===== src/rtl/conv_pkg.sv =====
// Shared types, constants and the output saturation helper for the 3x3 MAC unit.
package conv_pkg;

   localparam int unsigned PIX_W  = 8;
   localparam int unsigned WT_W   = 8;
   localparam int unsigned TAPS   = 9;
   localparam int unsigned RES_W  = 18;
   localparam int unsigned CNT_W  = 16;
   localparam int unsigned PROD_W = PIX_W + WT_W + 1;  // 9b zero-extended pixel x 8b weight
   localparam int unsigned ROW_W  = PROD_W + 2;        // sum of three products
   localparam int unsigned SUM_W  = ROW_W + 2;         // sum of three row sums

   localparam int RES_MAX = 131071;
   localparam int RES_MIN = -131072;

   typedef logic        [PIX_W-1:0]  pixel_t;
   typedef logic signed [WT_W-1:0]   weight_t;
   typedef logic signed [PROD_W-1:0] product_t;
   typedef logic signed [ROW_W-1:0]  row_sum_t;
   typedef logic signed [SUM_W-1:0]  sum_t;
   typedef logic signed [RES_W-1:0]  result_t;

   // Clamp the full-precision sum into the signed result range.
   function automatic result_t sat_res(input sum_t i_sum);
      result_t v;
      if (i_sum > sum_t'(RES_MAX)) begin
         v = result_t'(RES_MAX);
      end else if (i_sum < sum_t'(RES_MIN)) begin
         v = result_t'(RES_MIN);
      end else begin
         v = result_t'(i_sum);
      end
      return v;
   endfunction

endpackage


===== src/rtl/conv_row_mac.sv =====
// One kernel row: three pixel x weight products (S1) reduced to a registered row sum (S2).
module conv_row_mac
   import conv_pkg::*;
(
   input  logic                  clk,
   input  logic                  rst,
   input  logic                  i_s1_en,
   input  logic                  i_s2_en,
   input  logic [3*PIX_W-1:0]    i_pix,
   input  logic [3*WT_W-1:0]     i_wt,
   output row_sum_t              o_row_sum
);

   product_t w_prod [3];
   product_t r_prod [3];
   row_sum_t w_row_sum;
   row_sum_t r_row_sum;

   // Products: pixel is unsigned, so it gets a zero sign bit before the signed multiply
   always_comb begin
      for (int i = 0; i < 3; i++) begin
         w_prod[i] = product_t'($signed({1'b0, i_pix[i*PIX_W +: PIX_W]}))
                   * product_t'($signed(i_wt[i*WT_W +: WT_W]));
      end
   end

   // Row reduction, sign-extended so the three-way sum cannot overflow
   always_comb begin
      w_row_sum = row_sum_t'(r_prod[0]) + row_sum_t'(r_prod[1]) + row_sum_t'(r_prod[2]);
   end

   // S1 product registers load on acceptance; S2 row sum advances whenever not stalled
   always_ff @(posedge clk or negedge rst) begin
      if (!rst) begin
         r_prod    <= '{default: '0};
         r_row_sum <= '0;
      end else begin
         if (i_s1_en) begin
            r_prod <= w_prod;
         end
         if (i_s2_en) begin
            r_row_sum <= w_row_sum;
         end
      end
   end

   assign o_row_sum = r_row_sum;

endmodule


===== src/rtl/conv3x3_mac_unit.sv =====
// 3x3 convolution MAC: three row MACs (S1+S2), final sum, saturation and result handshake (S3).
// Optional build macro CONV_MAC_RELU_EN clamps negative saturated results to zero.
module conv3x3_mac_unit
   import conv_pkg::*;
(
   input  logic                   clk,
   input  logic                   rst,
   input  logic [TAPS*PIX_W-1:0]  window,
   input  logic                   win_valid,
   output logic                   win_ready,
   input  logic                   wt_load,
   input  logic [TAPS*WT_W-1:0]   wt_data,
   output logic [RES_W-1:0]       result,
   output logic                   res_valid,
   input  logic                   res_ready,
   output logic [CNT_W-1:0]       res_count
);

   logic [TAPS*WT_W-1:0] r_kernel;
   logic                 r_v1;
   logic                 r_v2;
   logic                 r_res_valid;
   result_t              r_result;
   logic [CNT_W-1:0]     r_count;

   logic     w_stall;
   logic     w_adv;
   logic     w_accept;
   row_sum_t w_row_sum [3];
   sum_t     w_sum;
   result_t  w_sat;
   result_t  w_res;

   // Global stall: a presented result that downstream refuses freezes the whole pipe
   always_comb begin
      w_stall  = r_res_valid & ~res_ready;
      w_adv    = ~w_stall;
      w_accept = win_valid & w_adv;
   end

   // Row MACs read the kernel register before this edge's load, so a same-cycle load is not seen
   for (genvar g = 0; g < 3; g++) begin : g_row
      conv_row_mac u_row (
         .clk       (clk),
         .rst       (rst),
         .i_s1_en   (w_accept),
         .i_s2_en   (w_adv),
         .i_pix     (window[g*3*PIX_W +: 3*PIX_W]),
         .i_wt      (r_kernel[g*3*WT_W +: 3*WT_W]),
         .o_row_sum (w_row_sum[g])
      );
   end

   // Final sum and saturation, with optional ReLU
   always_comb begin
      w_sum = sum_t'(w_row_sum[0]) + sum_t'(w_row_sum[1]) + sum_t'(w_row_sum[2]);
      w_sat = sat_res(w_sum);
`ifdef CONV_MAC_RELU_EN
      w_res = w_sat[RES_W-1] ? '0 : w_sat;
`else
      w_res = w_sat;
`endif
   end

   // Kernel register loads whenever requested, independent of stall
   always_ff @(posedge clk or negedge rst) begin
      if (!rst) begin
         r_kernel <= '0;
      end else if (wt_load) begin
         r_kernel <= wt_data;
      end
   end

   // Stage valids and S3 result; result only changes when a valid sum arrives
   always_ff @(posedge clk or negedge rst) begin
      if (!rst) begin
         r_v1        <= 1'b0;
         r_v2        <= 1'b0;
         r_res_valid <= 1'b0;
         r_result    <= '0;
      end else if (w_adv) begin
         r_v1        <= w_accept;
         r_v2        <= r_v1;
         r_res_valid <= r_v2;
         if (r_v2) begin
            r_result <= w_res;
         end
      end
   end

   // Count results taken by downstream; wraps naturally
   always_ff @(posedge clk or negedge rst) begin
      if (!rst) begin
         r_count <= '0;
      end else if (r_res_valid && res_ready) begin
         r_count <= r_count + CNT_W'(1);
      end
   end

   assign win_ready = w_adv;
   assign result    = r_result;
   assign res_valid = r_res_valid;
   assign res_count = r_count;

endmodule


===== config.mk =====
export PLATFORM = ihp-sg13g2
export DESIGN_NAME = conv3x3_mac_unit
export DESIGN_NICKNAME = d
export VERILOG_FILES = /design/src/rtl/conv_pkg.sv /design/src/rtl/conv_row_mac.sv /design/src/rtl/conv3x3_mac_unit.sv
export SDC_FILE = /design/constraint.sdc
export NUM_CORES = 2
export LEC_CHECK = 0
export ABC_AREA = 0
export BUFFER_PORTS_ARGS = -buffer_cell sg13g2_buf_2
export CORE_MARGIN = 17
export CORE_UTILIZATION = 49
export CTS_CLUSTER_SIZE = 7
export DETAILED_ROUTE_END_ITERATION = 10
export MAX_ROUTING_LAYER = Metal4
export PLACE_DENSITY = 0.65
export SYNTH_ARGS = -nofsm -noshare
export SYNTH_HDL_FRONTEND = slang
export SYNTH_SLANG_ARGS = --single-unit

===== constraint.sdc =====
create_clock -name clk -period 7.1 [get_ports clk]
set_clock_uncertainty 0.2 [all_clocks]
set_input_delay 1.42 -clock clk [delete_from_list [all_inputs] [get_ports clk]]
set_output_delay 1.42 -clock clk [all_outputs]
set_load 0.02 [all_outputs]

==> flow_summary.ini <==
[setup_path]
crit_path_frequent_cell = o21ai_1
crit_type = in -> reg
rr_startpoint = g_row[2].u_row.o_row_sum[3]
cp-startpoint = window[19]
cp.arrival_ns = 4.42
critical_path.slowest_cell = a221oi_1
worstPathRequired_ns = 7.07
r2r_slack_ns = 3.27
cp_max_fo = 8
crit_path_end_kind = register
worstSetupStartpointType = primary input
path_cells = buf_2 > buf_1 > buf_1 > nand2_1 > o21ai_1 > xor2_1 > a21oi_1 > o21ai_1 > a22oi_1 > nor2_1 > nand2_1 > a221oi_1 > o21ai_1 > o21ai_1 > a22oi_1 > nand2_2 > a21oi_2 > o21ai_1 > xnor2_1 > o21ai_1
critical_path.max_stage_delay_ns = 0.31
ff2ff_path_depth = 21

[placed_design]
dpl_cell_area_um2 = 75100
hpwlAfterDp_um = 123000
place_congestion = 0.608
io_buffers = 184
dpl.cell_count = 6427
dp_slack_ns = 2.37

[yosys]
synth_top_area_share_pct = 19.5
syn_inst = 6644
synthFlopType = dfrbpq_1
ys_warn_count = 1
synth_compound_area_share_pct = 20.3
synthMuxAreaShare_pct = 2.66
synthXorXnorAreaFrac_pct = 19.4
synth-seq-cells = 310
yosys.area_share.simple_pct = 27.3
synth_common_cells = 1058 x nand2_1, 789 x o21ai_1, 767 x xnor2_1, 502 x buf_1, 461 x nor2_1
synth_top_cells_by_area = dfrbpq_1 20%, xnor2_1 14%, nand2_1 9.9%
synth_comb_area_leader = simple AND/OR/NAND/NOR gates
syn_avg_cell_area_um2 = 11.7
synthMostInstantiatedCell = nand2_1
netlist_area_um2 = 77900
synth_seq_area_share_pct = 19.5
yosysUniqueCellTypes = 40
yosys.area.top_type = dfrbpq_1
synth_fp_nets = 6793

[grt]
grt_max_degree = 9
track_usage_pct = 13.9
antenna_found_initial = 0
grt_pass1_wl_um = 240000
grt_pass1_vias = 39400
grt_overflow = 0

[clock_tree]
tritoncts = done
cts.sinks = 310
cts_made_buffers = 54
cts-root-buf = buf_16
cts_setup_buffers = 0
clk_path_buf_depth = 3
clock_latency_ns = 0.30
ctsHoldBuffers = 0
cts_resized = 0
htree_levels = 3
clkSlewWorstSetupHoldPaths_ns = 0.02

[sta]
tightest_slew_ns = 0.495
setup_viol = 0
rsz0062_at_grt = no
slew_headroom_pct = 80.2
final_max_slew_viol_count = 0
fmax_mhz = 225
drv_fanout = 0
hold_viol_final = 0
fin_crit_ns = 4.45
setup_slack_ns = 2.65
finalCritPeriodShare_pct = 62.6
finalSetupTns_ns = 0

[floorplanning]
num_rows = 104
dieArea_um2 = 187000
initial_core_util_pct = 49.8
die_height_um = 433
boundaryPins = 185
n_tap_cell = 0
fp.dieW_um = 433
core_area_um2 = 156000

[routing]
ant_nets = 0
firstDrtPassIters = 5
drc = 0
viasPerCell = 6.28
drt_wl_total_um = 151000
drt_iter0_drc = 2168
routed-via-count = 40700
wl_per_cell_um = 23.3

[cells_and_area]
drive_gt1_share_pct = 4.46
multiInputGateArea_um2 = 54200
fin_nets = 6632
diodes = 0
n_fill_cell = 9649
final-seq-area_um2 = 15200
layout.cells.non_filler = 6485
finalInstanceArea_um2 = 77800
syn_to_final_growth_pct = -0.117

[power]
pwr-share-clk_pct = 12.7
combPwrFrac_pct = 60.2
ir_drop_v = 0.0144
switchingPower_mw = 6.15
p_sw_share_pct = 43.1
p_seq_share_pct = 27.0
p_int_mw = 8.10
power.density_nw_per_um2 = 183
power.leakage_nw = 5240

[flow_run]
cap_viol_max_count = 0

[hold_path]
min_path_type = reg -> reg
hold_depth = 1
hold_start = res_count[15]

[run_status]
status = finished clean
[cell type report]
type	count	share of cell area [%]
clock buffers	58	3.38
flip-flops and latches	310	19.5
multi-input cells	5325	69.8
inverters	211	1.48
repair buffers	581	5.85
[state kept, by name (all words and copies together) (netlist names)]
register / cells
res_valid: 1
g_row.u_row.r_prod: 144
r_kernel: 72
r_v1: 1
result: 18
res_count: 16
g_row.u_row.o_row_sum: 57
r_v2: 1
[layer usage]
| metal | wire (um) | share of wire [%] | global-route usage [%] |
|---|---|---|---|
| Metal5 | 0 | 0 | - |
| Metal4 | 4460 | 3.0 | 0.0798 |
| Metal3 | 65400 | 43 | 16.0 |
| Metal2 | 81200 | 54 | 25.0 |
[worst max-delay path: cells and delay by family]
| family | cells | cell delay (ns) |
|---|---|---|
| AOI/OAI and AO/OA | 11 | 1.80 |
| xor gates and xnor gates | 2 | 0.35 |
| buffers and inverters | 3 | 0.39 |
| and+or+nand+nor | 4 | 0.45 |
[power groups by stage]
stage / registers, mW / logic [mW] / clock network (mW)
after CTS: 3.87 / 8.59 / 1.83
after global routing: 3.94 / 9.57 / 1.90
after floorplan: 3.44 / 7.69 / 0
final: 3.85 / 8.59 / 1.82
after global placement: 3.87 / 8.39 / 0
after detailed placement: 3.88 / 8.55 / 0
[cells by family after synthesis]
group / count (synthesis)
simple gates: 2574
mux: 114
flops: 310
xor+xnor: 1043
compound gates: 1594
buf+inv: 1009
[cell usage in the layout, fill, tap and decap left out, drive strengths merged]
master	count
a21o	130
nand2	1073
or2	145
a21oi	398
mux2	114
or4	8
buf	639
nand2b	202
o21ai	789
a221oi	87
xnor2	767
nand3	123
nor3	101
and3	24
or3	22
nor2	468
nand3b	30
nor4	14
and2	162
dfrbpq	310
and4	11
xor2	276
nand4	71
inv	211
a22oi	190
nor2b	120
[final timing paths]
kind / endpoint
max: g_row[0].u_row.r_prod[14]
min: res_count[15]
max reg2reg: result[9]
min reg2reg: res_count[15]
max in group asynchronous: g_row[0].u_row.r_prod[7]
min in group asynchronous: g_row[1].u_row.r_prod[5]
[stage by stage]
step	power [mW]	hold slack [ns]	utilization, %
3_5_place_dp	12.4	0.0727	48.0
3_3_place_gp	12.3	0.0703	48.0
6_report	14.3	0.0775	49.7
5_1_grt	15.4	0.0970	49.7
2_1_floorplan	11.1	0.0787	-
4_1_cts	14.3	0.0810	49.7
No activity file was read; power rests on OpenSTA's default activity.
